The PDK used here is IHP SG13G2 with a modified .lib file: the timing, capacitance and power values were changed, while the .lef, .gds and wire RC files are unchanged. All results below are for the modified .lib, and differ from what the original PDK gives.

## src/rtl/load_store_unit.sv

```systemverilog
// Execute-stage load/store unit: one outstanding word-wide bus access with byte enables.
// Optional LSU_MISALIGN_TRAP_EN: trap misaligned half/word accesses instead of aligning down.
module load_store_unit #(
   parameter int unsigned TIMEOUT_CYCLES = 16
) (
   input  logic        clk,
   input  logic        reset_n,
   input  logic        req_valid,
   output logic        req_ready,
   input  logic [31:0] req_addr,
   input  logic [31:0] req_wdata,
   input  logic        req_is_store,
   input  logic [2:0]  req_funct3,
   input  logic [4:0]  req_rd,
   output logic        rsp_valid,
   output logic [4:0]  rsp_rd,
   output logic [31:0] rsp_data,
   output logic        rsp_fault,
   output logic [1:0]  rsp_cause,
   output logic        mem_req,
   output logic        mem_we,
   output logic [31:0] mem_addr,
   output logic [31:0] mem_wdata,
   output logic [3:0]  mem_be,
   input  logic        mem_ack,
   input  logic [31:0] mem_rdata
);

   typedef enum logic [1:0] {StIdle, StBus, StResp} state_e;

   localparam logic [1:0] CauseNone     = 2'b00;
   localparam logic [1:0] CauseMisalign = 2'b01;
   localparam logic [1:0] CauseTimeout  = 2'b10;
   localparam logic [1:0] CauseIllegal  = 2'b11;
   localparam logic [7:0] CntLast       = 8'(TIMEOUT_CYCLES - 1);

   state_e      state_q, state_d;
   logic [7:0]  cnt_q, cnt_d;
   logic [1:0]  addr_lo_q, addr_lo_d;
   logic [2:0]  funct3_q, funct3_d;
   logic [4:0]  rd_q, rd_d;
   logic        is_store_q, is_store_d;
   logic        mem_req_q, mem_req_d;
   logic        mem_we_q, mem_we_d;
   logic [31:0] mem_addr_q, mem_addr_d;
   logic [31:0] mem_wdata_q, mem_wdata_d;
   logic [3:0]  mem_be_q, mem_be_d;
   logic        rsp_valid_q, rsp_valid_d;
   logic [4:0]  rsp_rd_q, rsp_rd_d;
   logic [31:0] rsp_data_q, rsp_data_d;
   logic        rsp_fault_q, rsp_fault_d;
   logic [1:0]  rsp_cause_q, rsp_cause_d;

   logic        illegal;
   logic        misaligned;
   logic [3:0]  st_be;
   logic [31:0] st_wdata;
   logic [7:0]  byte_lane;
   logic [15:0] half_lane;
   logic [31:0] load_data;

   assign req_ready = (state_q == StIdle) && reset_n;

   // Legal widths: stores SB/SH/SW; loads LB/LH/LW/LBU/LHU.
   assign illegal = req_is_store ? (req_funct3[2] || (req_funct3[1:0] == 2'b11))
                                 : ((req_funct3 == 3'b011) || (req_funct3[2:1] == 2'b11));

`ifdef LSU_MISALIGN_TRAP_EN
   assign misaligned = ((req_funct3[1:0] == 2'b01) && req_addr[0]) ||
                       ((req_funct3[1:0] == 2'b10) && (req_addr[1:0] != 2'b00));
`else
   assign misaligned = 1'b0;
`endif

   // Store lane replication and byte enables.
   always_comb begin
      st_be    = 4'b1111;
      st_wdata = req_wdata;
      case (req_funct3[1:0])
         2'b00: begin
            st_be    = 4'b0001 << req_addr[1:0];
            st_wdata = {4{req_wdata[7:0]}};
         end
         2'b01: begin
            st_be    = req_addr[1] ? 4'b1100 : 4'b0011;
            st_wdata = {2{req_wdata[15:0]}};
         end
         default: begin
            st_be    = 4'b1111;
            st_wdata = req_wdata;
         end
      endcase
   end

   // Load lane selection and extension, using the captured address and width.
   always_comb begin
      byte_lane = mem_rdata[7:0];
      case (addr_lo_q)
         2'b00:   byte_lane = mem_rdata[7:0];
         2'b01:   byte_lane = mem_rdata[15:8];
         2'b10:   byte_lane = mem_rdata[23:16];
         default: byte_lane = mem_rdata[31:24];
      endcase
      half_lane = addr_lo_q[1] ? mem_rdata[31:16] : mem_rdata[15:0];
      case (funct3_q)
         3'b000:  load_data = {{24{byte_lane[7]}}, byte_lane};
         3'b001:  load_data = {{16{half_lane[15]}}, half_lane};
         3'b100:  load_data = {24'h000000, byte_lane};
         3'b101:  load_data = {16'h0000, half_lane};
         default: load_data = mem_rdata;
      endcase
   end

   always_comb begin
      state_d     = state_q;
      cnt_d       = cnt_q;
      addr_lo_d   = addr_lo_q;
      funct3_d    = funct3_q;
      rd_d        = rd_q;
      is_store_d  = is_store_q;
      mem_req_d   = mem_req_q;
      mem_we_d    = mem_we_q;
      mem_addr_d  = mem_addr_q;
      mem_wdata_d = mem_wdata_q;
      mem_be_d    = mem_be_q;
      rsp_valid_d = 1'b0;
      rsp_rd_d    = rsp_rd_q;
      rsp_data_d  = rsp_data_q;
      rsp_fault_d = rsp_fault_q;
      rsp_cause_d = rsp_cause_q;

      case (state_q)
         StIdle: begin
            if (req_valid && req_ready) begin
               addr_lo_d  = req_addr[1:0];
               funct3_d   = req_funct3;
               rd_d       = req_rd;
               is_store_d = req_is_store;
               if (illegal || misaligned) begin
                  state_d     = StResp;
                  rsp_valid_d = 1'b1;
                  rsp_rd_d    = 5'd0;
                  rsp_data_d  = 32'd0;
                  rsp_fault_d = 1'b1;
                  rsp_cause_d = illegal ? CauseIllegal : CauseMisalign;
               end else begin
                  state_d     = StBus;
                  cnt_d       = 8'd0;
                  mem_req_d   = 1'b1;
                  mem_we_d    = req_is_store;
                  mem_addr_d  = {req_addr[31:2], 2'b00};
                  mem_be_d    = req_is_store ? st_be : 4'b0000;
                  mem_wdata_d = req_is_store ? st_wdata : 32'd0;
               end
            end
         end
         StBus: begin
            // An ack in the expiry cycle takes priority over the timeout.
            if (mem_ack || (cnt_q == CntLast)) begin
               state_d     = StResp;
               mem_req_d   = 1'b0;
               mem_we_d    = 1'b0;
               mem_be_d    = 4'b0000;
               rsp_valid_d = 1'b1;
               if (mem_ack) begin
                  rsp_rd_d    = is_store_q ? 5'd0 : rd_q;
                  rsp_data_d  = is_store_q ? 32'd0 : load_data;
                  rsp_fault_d = 1'b0;
                  rsp_cause_d = CauseNone;
               end else begin
                  rsp_rd_d    = 5'd0;
                  rsp_data_d  = 32'd0;
                  rsp_fault_d = 1'b1;
                  rsp_cause_d = CauseTimeout;
               end
            end else begin
               cnt_d = cnt_q + 8'd1;
            end
         end
         StResp: begin
            state_d = StIdle;
         end
         default: begin
            state_d = StIdle;
         end
      endcase
   end

   always_ff @(posedge clk) begin
      if (!reset_n) begin
         state_q     <= StIdle;
         cnt_q       <= 8'd0;
         addr_lo_q   <= 2'b00;
         funct3_q    <= 3'b000;
         rd_q        <= 5'd0;
         is_store_q  <= 1'b0;
         mem_req_q   <= 1'b0;
         mem_we_q    <= 1'b0;
         mem_addr_q  <= 32'd0;
         mem_wdata_q <= 32'd0;
         mem_be_q    <= 4'b0000;
         rsp_valid_q <= 1'b0;
         rsp_rd_q    <= 5'd0;
         rsp_data_q  <= 32'd0;
         rsp_fault_q <= 1'b0;
         rsp_cause_q <= 2'b00;
      end else begin
         state_q     <= state_d;
         cnt_q       <= cnt_d;
         addr_lo_q   <= addr_lo_d;
         funct3_q    <= funct3_d;
         rd_q        <= rd_d;
         is_store_q  <= is_store_d;
         mem_req_q   <= mem_req_d;
         mem_we_q    <= mem_we_d;
         mem_addr_q  <= mem_addr_d;
         mem_wdata_q <= mem_wdata_d;
         mem_be_q    <= mem_be_d;
         rsp_valid_q <= rsp_valid_d;
         rsp_rd_q    <= rsp_rd_d;
         rsp_data_q  <= rsp_data_d;
         rsp_fault_q <= rsp_fault_d;
         rsp_cause_q <= rsp_cause_d;
      end
   end

   assign mem_req   = mem_req_q;
   assign mem_we    = mem_we_q;
   assign mem_addr  = mem_addr_q;
   assign mem_wdata = mem_wdata_q;
   assign mem_be    = mem_be_q;
   assign rsp_valid = rsp_valid_q;
   assign rsp_rd    = rsp_rd_q;
   assign rsp_data  = rsp_data_q;
   assign rsp_fault = rsp_fault_q;
   assign rsp_cause = rsp_cause_q;

endmodule

```

## config.mk

```make
export PLATFORM = ihp-sg13g2
export DESIGN_NAME = load_store_unit
export DESIGN_NICKNAME = d
export VERILOG_FILES = /design/src/rtl/load_store_unit.sv
export SDC_FILE = /design/constraint.sdc
export NUM_CORES = 1
export LEC_CHECK = 0
export BUFFER_PORTS_ARGS = -buffer_cell sg13g2_buf_2
export CAP_MARGIN = 20
export CORE_MARGIN = 20
export CORE_UTILIZATION = 40
export CTS_CLUSTER_SIZE = 4
export DETAILED_ROUTE_END_ITERATION = 8
export GPL_ROUTABILITY_DRIVEN = 0
export LIB_FILES = /design/modified/sg13g2_stdcell_typ_1p20V_25C.lib
export PLACE_DENSITY = 0.66
export SYNTH_ARGS = -nofsm -noshare
export SYNTH_HDL_FRONTEND = slang
export SYNTH_SLANG_ARGS = --single-unit
export TNS_END_PERCENT = 30
```

## constraint.sdc

```tcl
create_clock -name clk -period 1.3 [get_ports clk]
set_input_delay 0.325 -clock clk [delete_from_list [all_inputs] [get_ports clk]]
set_output_delay 0.325 -clock clk [all_outputs]
set_load 0.1 [all_outputs]
```

## ihp-sg13g2_excerpts/config.mk

```make
# Some lines of ihp-sg13g2/config.mk
# A value set with ?= is a default, which the design's own settings replace.
export DONT_USE_CELLS += \
sg13g2_lgcp_1 \
sg13g2_sighold \
sg13g2_slgcp_1 \
sg13g2_dfrbp_2
export CORE_MARGIN ?= 17.5
export PLACE_DENSITY ?= 0.65
export MIN_ROUTING_LAYER    ?= Metal2
export MAX_ROUTING_LAYER    ?= Metal5
```

## ihp-sg13g2_excerpts/tech.lef

```lef
# Some lines of ihp-sg13g2/lef/sg13g2_tech.lef
LAYER Metal1
  TYPE ROUTING ;
  DIRECTION HORIZONTAL ;
  PITCH 0.42 ;
  WIDTH 0.16 ;
END Metal1
LAYER Metal2
  TYPE ROUTING ;
  DIRECTION VERTICAL ;
  PITCH 0.48 ;
  WIDTH 0.20 ;
END Metal2
LAYER Metal3
  TYPE ROUTING ;
  DIRECTION HORIZONTAL ;
  PITCH 0.42 ;
  WIDTH 0.20 ;
END Metal3
LAYER Metal4
  TYPE ROUTING ;
  DIRECTION VERTICAL ;
  PITCH 0.48 ;
  WIDTH 0.20 ;
END Metal4
LAYER Metal5
  TYPE ROUTING ;
  DIRECTION HORIZONTAL ;
  PITCH 0.42 ;
  WIDTH 0.20 ;
END Metal5
# Some lines of ihp-sg13g2/lef/sg13g2_stdcell.lef
SITE CoreSite
  CLASS CORE ;
  SIZE 0.48 BY 3.78 ;
END CoreSite
```

## ihp-sg13g2_excerpts/setRC.tcl

```tcl
# Some lines of ihp-sg13g2/setRC.tcl
# kohm/um and pF/um, for estimates until the routed wires are extracted.
set_layer_rc -layer Metal2 -resistance 2.53519E-03 -capacitance 1.69121E-04
set_layer_rc -layer Metal3 -resistance 1.54329E-03 -capacitance 1.82832E-04
set_layer_rc -layer Metal4 -resistance 6.31424E-04 -capacitance 1.66454E-04
set_layer_rc -layer Metal5 -resistance 6.84051E-04 -capacitance 8.57431E-05
set_wire_rc -signal -resistance 2.07259E-03 -capacitance 1.73072E-04
set_wire_rc -clock -resistance 2.48603E-03 -capacitance 1.44812E-04
```

## ihp-sg13g2_excerpts/modified/cells.lib

```liberty
/* modified .lib (not the original values) */
/* Excerpt of the modified library that the flow read. It holds, for a selection of cell families,
   the type with the most instances after synthesis. It also covers part of the worst setup path
   after synthesis. Delay tables are given for some arcs of that path, cut to the rows and columns
   near its slews and loads. The other tables are samples, cut to their first index points. Other
   cells, attributes and tables are omitted. */
/* /design/modified/sg13g2_stdcell_typ_1p20V_25C.lib (modified) */
library (sg13g2_stdcell_typ_1p20V_25C) {
  delay_model : table_lookup;
  capacitive_load_unit (1,pf);
  leakage_power_unit : "1pW";
  time_unit : "1ns";
  voltage_unit : "1V";
  input_threshold_pct_fall : 50;
  input_threshold_pct_rise : 50;
  nom_voltage : 1.2;
  output_threshold_pct_fall : 50;
  output_threshold_pct_rise : 50;
  slew_lower_threshold_pct_fall : 20;
  slew_lower_threshold_pct_rise : 20;
  slew_upper_threshold_pct_fall : 80;
  slew_upper_threshold_pct_rise : 80;
  power_lut_template (POWER_7x7ds1) {
    variable_1 : input_transition_time;
    variable_2 : total_output_net_capacitance;
  }
  lu_table_template (TIMING_DELAY_7x7ds1) {
    variable_1 : input_net_transition;
    variable_2 : total_output_net_capacitance;
  }
  power_lut_template (passive_POWER_7x1ds1) {
    variable_1 : input_transition_time;
  }
  cell (sg13g2_a21oi_1) {
    area : 9.072;
    cell_leakage_power : 127.069;
    pin (Y) {
      direction : "output";
      function : "!((A1*A2)+B1)";
      timing () {
        related_pin : "A1";
        timing_sense : negative_unate;
        timing_type : combinational;
        cell_rise (TIMING_DELAY_7x7ds1) {
          index_1 ("0.0186, 0.0966, 0.174");
          index_2 ("0.001, 0.0234, 0.039");
          values ( \
            "0.0487866, 0.185851, 0.279485", \
            "0.0755537, 0.219608, 0.313684", \
            "0.0902061, 0.24799, 0.343262" \
          );
        }
      }
    }
    pin (A1) {
      direction : "input";
      capacitance : 0.00274267;
    }
    pin (A2) {
      direction : "input";
      capacitance : 0.00277504;
    }
    pin (B1) {
      direction : "input";
      capacitance : 0.00261924;
    }
  }
  cell (sg13g2_and2_1) {
    area : 9.072;
    cell_leakage_power : 290.357;
    pin (X) {
      direction : "output";
      function : "(A*B)";
      timing () {
        related_pin : "A";
        timing_sense : positive_unate;
        timing_type : combinational;
        cell_rise (TIMING_DELAY_7x7ds1) {
          index_1 ("0.0186, 0.0966");
          index_2 ("0.001, 0.0234");
          values ( \
            "0.101435, 0.206675", \
            "0.150685, 0.257415" \
          );
        }
      }
    }
    pin (A) {
      direction : "input";
      capacitance : 0.00320363;
    }
    pin (B) {
      direction : "input";
      capacitance : 0.00319551;
    }
  }
  cell (sg13g2_buf_1) {
    area : 7.2576;
    pin (X) {
      direction : "output";
      function : "A";
      timing () {
        related_pin : "A";
        timing_sense : positive_unate;
        timing_type : combinational;
        cell_rise (TIMING_DELAY_7x7ds1) {
          index_1 ("0.3294, 0.6408, 1.263");
          index_2 ("0.039, 0.0648, 0.108, 0.18");
          values ( \
            "0.265881, 0.343221, 0.472855, 0.689137", \
            "0.315486, 0.392728, 0.521881, 0.738024", \
            "0.386859, 0.463484, 0.592812, 0.807832" \
          );
        }
      }
    }
    pin (A) {
      direction : "input";
      capacitance : 0.0026708;
    }
  }
  cell (sg13g2_buf_2) {
    area : 9.072;
    cell_leakage_power : 239.639;
    pin (X) {
      direction : "output";
      function : "A";
    }
    pin (A) {
      direction : "input";
      capacitance : 0.00309073;
    }
  }
  cell (sg13g2_dfrbpq_1) {
    area : 48.9888;
    cell_leakage_power : 1128.24;
    pin (Q) {
      direction : "output";
      function : "IQ";
      timing () {
        related_pin : "CLK";
        timing_sense : non_unate;
        timing_type : rising_edge;
        cell_rise (TIMING_DELAY_7x7ds1) {
          index_1 ("0.0186, 0.0966, 0.174");
          index_2 ("0.0648, 0.108");
          values ( \
            "0.471439, 0.638798", \
            "0.524504, 0.691974", \
            "0.560241, 0.727658" \
          );
        }
      }
    }
    pin (CLK) {
      direction : "input";
      capacitance : 0.00318513;
      internal_power () {
        rise_power (passive_POWER_7x1ds1) {
          index_1 ("0.0186, 0.0966");
          values ( \
            "0.0104945, 0.0101275" \
          );
        }
      }
    }
    pin (D) {
      direction : "input";
      capacitance : 0.00163256;
    }
    pin (RESET_B) {
      direction : "input";
      capacitance : 0.00584966;
    }
    ff (IQ,IQN) {
      clear : "RESET_B'";
      clocked_on : "CLK";
      next_state : "D";
    }
  }
  cell (sg13g2_inv_1) {
    area : 5.4432;
    cell_leakage_power : 110.256;
    pin (Y) {
      direction : "output";
      function : "!(A)";
      timing () {
        related_pin : "A";
        timing_sense : negative_unate;
        timing_type : combinational;
        cell_rise (TIMING_DELAY_7x7ds1) {
          index_1 ("0.0186, 0.0966");
          index_2 ("0.001, 0.0234, 0.039");
          values ( \
            "0.0224155, 0.0925376, 0.139669", \
            "0.0434184, 0.138843, 0.187853" \
          );
        }
      }
    }
    pin (A) {
      direction : "input";
      capacitance : 0.0030395;
    }
  }
  cell (sg13g2_mux2_1) {
    area : 18.144;
    cell_leakage_power : 386.752;
    pin (X) {
      direction : "output";
      function : "(!S*A0)+(S*A1)";
      timing () {
        related_pin : "A0";
        timing_sense : positive_unate;
        timing_type : combinational;
        cell_rise (TIMING_DELAY_7x7ds1) {
          index_1 ("0.0186, 0.0966");
          index_2 ("0.001, 0.0234, 0.039");
          values ( \
            "0.0769849, 0.1458, 0.189055", \
            "0.111591, 0.18073, 0.22408" \
          );
        }
      }
      internal_power () {
        related_pin : "S";
        rise_power (POWER_7x7ds1) {
          index_1 ("0.0186, 0.0966, 0.174");
          index_2 ("0.001, 0.0234");
          values ( \
            "0.00789679, 0.00822791", \
            "0.00781732, 0.00813166", \
            "0.00779018, 0.00804292" \
          );
        }
      }
    }
    pin (A0) {
      direction : "input";
      capacitance : 0.00269713;
    }
    pin (A1) {
      direction : "input";
      capacitance : 0.00279807;
    }
    pin (S) {
      direction : "input";
      capacitance : 0.0048988;
    }
  }
  cell (sg13g2_nand2_1) {
    area : 7.2576;
    cell_leakage_power : 115.369;
    pin (Y) {
      direction : "output";
      function : "!(A*B)";
      timing () {
        related_pin : "A";
        timing_sense : negative_unate;
        timing_type : combinational;
        cell_rise (TIMING_DELAY_7x7ds1) {
          index_1 ("0.0186, 0.0966");
          index_2 ("0.001, 0.0234");
          values ( \
            "0.0331683, 0.126816", \
            "0.0638102, 0.189089" \
          );
        }
      }
    }
    pin (A) {
      direction : "input";
      capacitance : 0.00265506;
    }
    pin (B) {
      direction : "input";
      capacitance : 0.00273987;
    }
  }
  cell (sg13g2_nor2b_1) {
    area : 9.072;
    cell_leakage_power : 259.213;
    pin (Y) {
      direction : "output";
      function : "!(A+!B_N)";
      timing () {
        related_pin : "A";
        timing_sense : negative_unate;
        timing_type : combinational;
        cell_rise (TIMING_DELAY_7x7ds1) {
          index_1 ("0.0186, 0.0966");
          index_2 ("0.001, 0.0234, 0.039");
          values ( \
            "0.032143, 0.15296, 0.235013", \
            "0.0530112, 0.185058, 0.267215" \
          );
        }
      }
    }
    pin (A) {
      direction : "input";
      capacitance : 0.00371282;
    }
    pin (B_N) {
      direction : "input";
      capacitance : 0.00287773;
    }
  }
  cell (sg13g2_o21ai_1) {
    area : 9.072;
    cell_leakage_power : 274.809;
    pin (Y) {
      direction : "output";
      function : "!((A1+A2)*B1)";
      timing () {
        related_pin : "A1";
        timing_sense : negative_unate;
        timing_type : combinational;
        cell_rise (TIMING_DELAY_7x7ds1) {
          index_1 ("0.0186, 0.0966, 0.174");
          index_2 ("0.001, 0.0234");
          values ( \
            "0.0929097, 0.310842", \
            "0.132534, 0.355884", \
            "0.158299, 0.394433" \
          );
        }
      }
      internal_power () {
        related_pin : "B1";
        rise_power (POWER_7x7ds1) {
          index_1 ("0.0186, 0.0966, 0.174");
          index_2 ("0.001, 0.0234");
          values ( \
            "0.00119104, 0.00155222", \
            "0.00108318, 0.00138622", \
            "0.00118746, 0.00128449" \
          );
        }
      }
    }
    pin (A1) {
      direction : "input";
      capacitance : 0.00323669;
    }
    pin (A2) {
      direction : "input";
      capacitance : 0.00320698;
    }
    pin (B1) {
      direction : "input";
      capacitance : 0.00308124;
    }
  }
  cell (sg13g2_or2_1) {
    area : 9.072;
    cell_leakage_power : 181.534;
    pin (X) {
      direction : "output";
      function : "(A+B)";
      timing () {
        related_pin : "A";
        timing_sense : positive_unate;
        timing_type : combinational;
        cell_rise (TIMING_DELAY_7x7ds1) {
          index_1 ("0.0186, 0.0966");
          index_2 ("0.001, 0.0234, 0.039");
          values ( \
            "0.0535484, 0.116224, 0.157485", \
            "0.0888539, 0.152027, 0.193338" \
          );
        }
      }
    }
    pin (A) {
      direction : "input";
      capacitance : 0.00306125;
    }
    pin (B) {
      direction : "input";
      capacitance : 0.00284843;
    }
  }
  cell (sg13g2_tiehi) {
    area : 7.2576;
    cell_leakage_power : 71.4213;
    pin (L_HI) {
      direction : "output";
      function : "1";
    }
  }
  cell (sg13g2_xnor2_1) {
    area : 14.5152;
    cell_leakage_power : 220.087;
    pin (Y) {
      direction : "output";
      function : "!(A^B)";
      timing () {
        related_pin : "A";
        timing_sense : non_unate;
        timing_type : combinational;
        cell_rise (TIMING_DELAY_7x7ds1) {
          index_1 ("0.0186, 0.0966");
          index_2 ("0.001, 0.0234, 0.039");
          values ( \
            "0.0603797, 0.206921, 0.306745", \
            "0.090951, 0.242627, 0.342856" \
          );
        }
      }
    }
    pin (A) {
      direction : "input";
      capacitance : 0.00668993;
    }
    pin (B) {
      direction : "input";
      capacitance : 0.00605509;
    }
  }
}
```

The following results are with the modified .lib, not the original.
## The excerpt's cells in the synthesized netlist

Instances and area:

| library cell | count | total area (µm²) |
|---|---|---|
| dfrbpq_1 | 129 | 6319.6 |
| o21ai_1 | 126 | 1143.1 |
| a21oi_1 | 78 | 707.6 |
| nand2_1 | 64 | 464.5 |
| mux2_1 | 41 | 743.9 |
| buf_2 | 38 | 344.7 |
| buf_1 | 38 | 275.8 |
| inv_1 | 27 | 147.0 |
| nor2b_1 | 19 | 172.4 |
| and2_1 | 18 | 163.3 |
| xnor2_1 | 3 | 43.5 |
| or2_1 | 2 | 18.1 |
| tiehi | 1 | 7.3 |
| other types (21) | 229 | 2685.3 |
| all cells | 813 | 13236.0 |

## Slew, load and delay along the worst setup path after synthesis

OpenSTA, ideal clock, no wires.

| start of the path | value |
|---|---|
| path kind | reg2out |
| launch clock arrival | 0.0000 ns |

Arc by arc:

| library cell | arc | transitions | input slew (ns) | output load (pF) | arc delay (ns) | output arrival (ns) |
|---|---|---|---|---|---|---|
| dfrbpq_1 | CLK->Q | rise->rise | 0.0000 | 0.1054 | 0.6160 | 0.6160 |
| buf_1 | A->X | rise->rise | 0.6045 | 0.1000 | 0.4922 | 1.1082 |

| end of the path | value |
|---|---|
| data arrival time | 1.1082 ns |
| data required time | 0.9750 ns |
| path slack | -0.1332 ns |

The following results are with the modified .lib, not the original.
==> results by group <==
Clock tree
  • Worst skew pair latency: roughly 0.43 ns
  • CTS tree: done
  • CTS Sinks: between 100 and 150
  • CTS H-tree lvls: 5
  • Cts bufs inserted: approximately 50
  • Root Driver: buf_8
  • CTS clock-pin slew for the worst setup and hold paths: 0.03 ns
  • Clk buf depth: 3

Worst setup path
  • CP Max Fanout: 2
  • WP data required: 0.98 ns
  • CP max stage cell: dfrbpq_2
  • Crit path kind: reg -> out
  • Critical path startpoint category: flip-flop
  • Family with the most delay on the worst path: simple AND/OR/NAND/NOR gates
  • Crit path cell chain: nand2b_2, buf_2, nor2_2, buf_16
  • Slowest stage delay, CP: roughly 0.26 ns
  • WP data arrival: roughly 1.2 ns
  • WP buf/inv: 2
  • Worst Setup End Kind: primary output

Timing
  • Setup violations, final: between 100 and 150
  • Fin. Hold Viols: 0
  • Worst Tran Pin Value: between 0.2 and 0.3 ns
  • Final worst-path cycle share: 1.16
  • Period minus WS final: about 1.5 ns
  • Clock Skew: between 0.01 and 0.015 ns
  • RSZ-0062 raised after global routing: true
  • Final slew viol count: 0
  • Pins over their fanout limit: 1
  • Slew HR: 0.888
  • Fin Hold WS: slightly above 0.1 ns
  • Final worst slack: -0.213 ns
  • Max Fclk: roughly 0.66 GHz

Synth
  • Leading area contributor after synthesis: dfrbpq_1
  • Synth top area share: 0.477
  • Mux cell area share after synthesis: 0.0620
  • Sequential share of the synthesized area: 0.477
  • Synth Flop Type: dfrbpq_1
  • Synth cell types: 34
  • Xor-xnor portion of the synthesized cell area: 0.00329
  • Ranking of synthesized cells by area: dfrbpq_1 (48%), o21ai_1 (8.6%), mux2_1 (5.6%)
  • Synth Instances: approximately 810
  • FF+latch count, synth: ~130
  • Combinational family with the most area after synthesis: compound AO/OA/AOI/OAI gates
  • Post-synthesis simple-gate area fraction: 0.162
  • Syn avg cell area: 16.3 sq um
  • Top-count cell post-synth: dfrbpq_1
  • Synth cell count leaders: dfrbpq_1 (129), o21ai_1 (126), a21oi_1 (78)
  • Complex-gate fraction of the synthesized area: 0.213
  • Yosys warnings: 1
  • Syn Std Cell Area: between 10,000 and 15,000 sq um

Routing
  • Wire length on Metal2: roughly 20 mm
  • WL final: roughly 37 mm
  • Metal4 WL post-DR: 949 um
  • WL Metal3: approximately 16 mm
  • DRT antenna net count: 0
  • Via Count: about 7,500
  • DR pass1 iterations: 5
  • Remaining DRCs: 0
  • DR iter-0 viols: between 300 and 400
  • DR WL/cell: approximately 28 um
  • Via density: 5.72

Final layout
  • Final-layout fill cell count: between 1,500 and 2,000
  • Register area: 6330 sq um
  • Layout Nets: around 1,400
  • ANT cells: 0
  • Layout area overhead: 55.4%
  • Final Non-Filler Cells: roughly 1,300
  • Share of layout cells above drive strength 1: 0.303
  • Area of the multi-input gates: ~5900 sq um

Place
  • HPWL Detailed: between 20 and 30 mm
  • # port buffers: 218
  • Placed Cells incl. Taps: 1,250

Global routing
  • Initial antenna violation count: 0
  • Vias in the first global route: 7,782
  • Total gr overflow: 0
  • First-pass GRT wire length: around 54 mm
  • Largest net degree at the start of global routing: 17
  • Total Routing Usage GR: 0.0957

Pwr
  • Worst IR drop on VDD: approximately 18 mV
  • Design Power: ~11,000 uW
  • Leakage: 1.24 uW
  • PwrDens: between 500 and 600 nW/um^2

Floorplanning
  • Die area: just under 50,000 sq um
  • Die W: around 220 um
  • Row cnt: 47
  • I/O pin count: about 220
  • Core Area: ~32,000 sq um
  • Tap Count: 0
  • Die height: 222 um
  • Initial Util: 0.411

Min path
  • Worst Hold Class: in -> reg

Flow run
  • Number of max-cap violations: 0

Outcome
  • Outcome: finished with violations
  • Failing checks: fanout limit, setup timing
[power by group]
part	total [uW]	switching [uW]	internal, uW
combinational	1520	1000	517
clock	4140	1670	2470
sequential	5320	60.5	5260
total	11000	2730	8240
[area by class of cell]
type                       instances  share of cell area
sequential                       129               0.308
multi-input combinational        560               0.286
timing repair buffer             420               0.279
clock buffer                      51              0.0739
tie                              131              0.0462
inverter                          27             0.00714
[what timing repair did]
action	in CTS	in global routing
pin swaps	81	41
hold buffers	0	0
resized for setup	113	128
setup endpoints to repair	182	214
setup buffers	9	12
[cell families after synthesis]
| group | Yosys count |
|---|---|
| compound gates | 276 |
| xor+xnor | 3 |
| buf+inv | 122 |
| flops | 129 |
| mux | 43 |
| other cells | 2 |
| simple gates | 238 |
[worst paths after layout]
path	from	slack (ns)	cells after the start	endpoint
worst min-delay path	req_addr[14]	0.10	3	mem_addr[14]$_SDFFE_PN0P_
worst min register to register	rsp_data[12]$_SDFFE_PN0P_	0.41	1	rsp_data[12]$_SDFFE_PN0P_
worst max register to register	state_q[1]$_SDFFE_PN0P_	-0.19	8	mem_wdata[15]$_SDFFE_PN0P_
worst max-delay path	state_q[1]$_SDFFE_PN0P_	-0.21	4	req_ready
[stage by stage]
step	TNS, ns	area (sq um)	utilization	setup WS [ns]
after global placement	-18.47	17300	0.535	-0.226
after detailed placement	-23.09	17300	0.536	-0.374
final	-11.99	20600	0.638	-0.213
after floorplan	-1.17	14200	-	-0.0301
after CTS	-11.02	19600	0.607	-0.254
after global routing	-24.33	20600	0.638	-0.307
[sequential cells by signal, summed over array words and instances (netlist names)]
register	cells
funct3_q	3
mem_addr	30
mem_req	1
cnt_q	8
is_store_q	1
rsp_cause	1
addr_lo_q	2
rsp_fault	1
mem_we	1
state_q	2
rsp_valid	1
rd_q	5
mem_wdata	32
rsp_rd	5
rsp_data	32
mem_be	4
[worst min-delay path, stage by stage]
cell	delay, ns
buf_2	0.06
nand3_1	0.05
a21oi_1	0.06
[per-layer routing]
layer | GRT usage | share of wire | vias up
Metal1 | - | - | 3906
Metal2 | 0.237 | 0.54 | 3467
Metal3 | 0.153 | 0.44 | 160
Metal4 | 0.000720 | 0.026 | 4
Metal5 | 0 | 0.00014 | -
[placed cells by master, fill, tap and decap left out, types with 3 or more instances in the layout]
cell type  count
tiehi        129
nor2_1        15
nor3_1        11
buf_4         78
buf_2        148
a21oi_2        5
a21o_1        36
dfrbpq_2       8
nand2b_1       8
nor2b_1       18
buf_16        27
buf_8        121
mux2_1        41
o21ai_1      126
inv_1         27
and2_1        18
xnor2_1        3
a221oi_1      33
nand3_1       43
nand4_1       37
dfrbpq_1     121
nor4_1         6
a21oi_1       73
buf_1         97
nand3b_1       4
nand2_1       62
nor2_2         4
No activity file was read; power rests on OpenSTA's default activity.
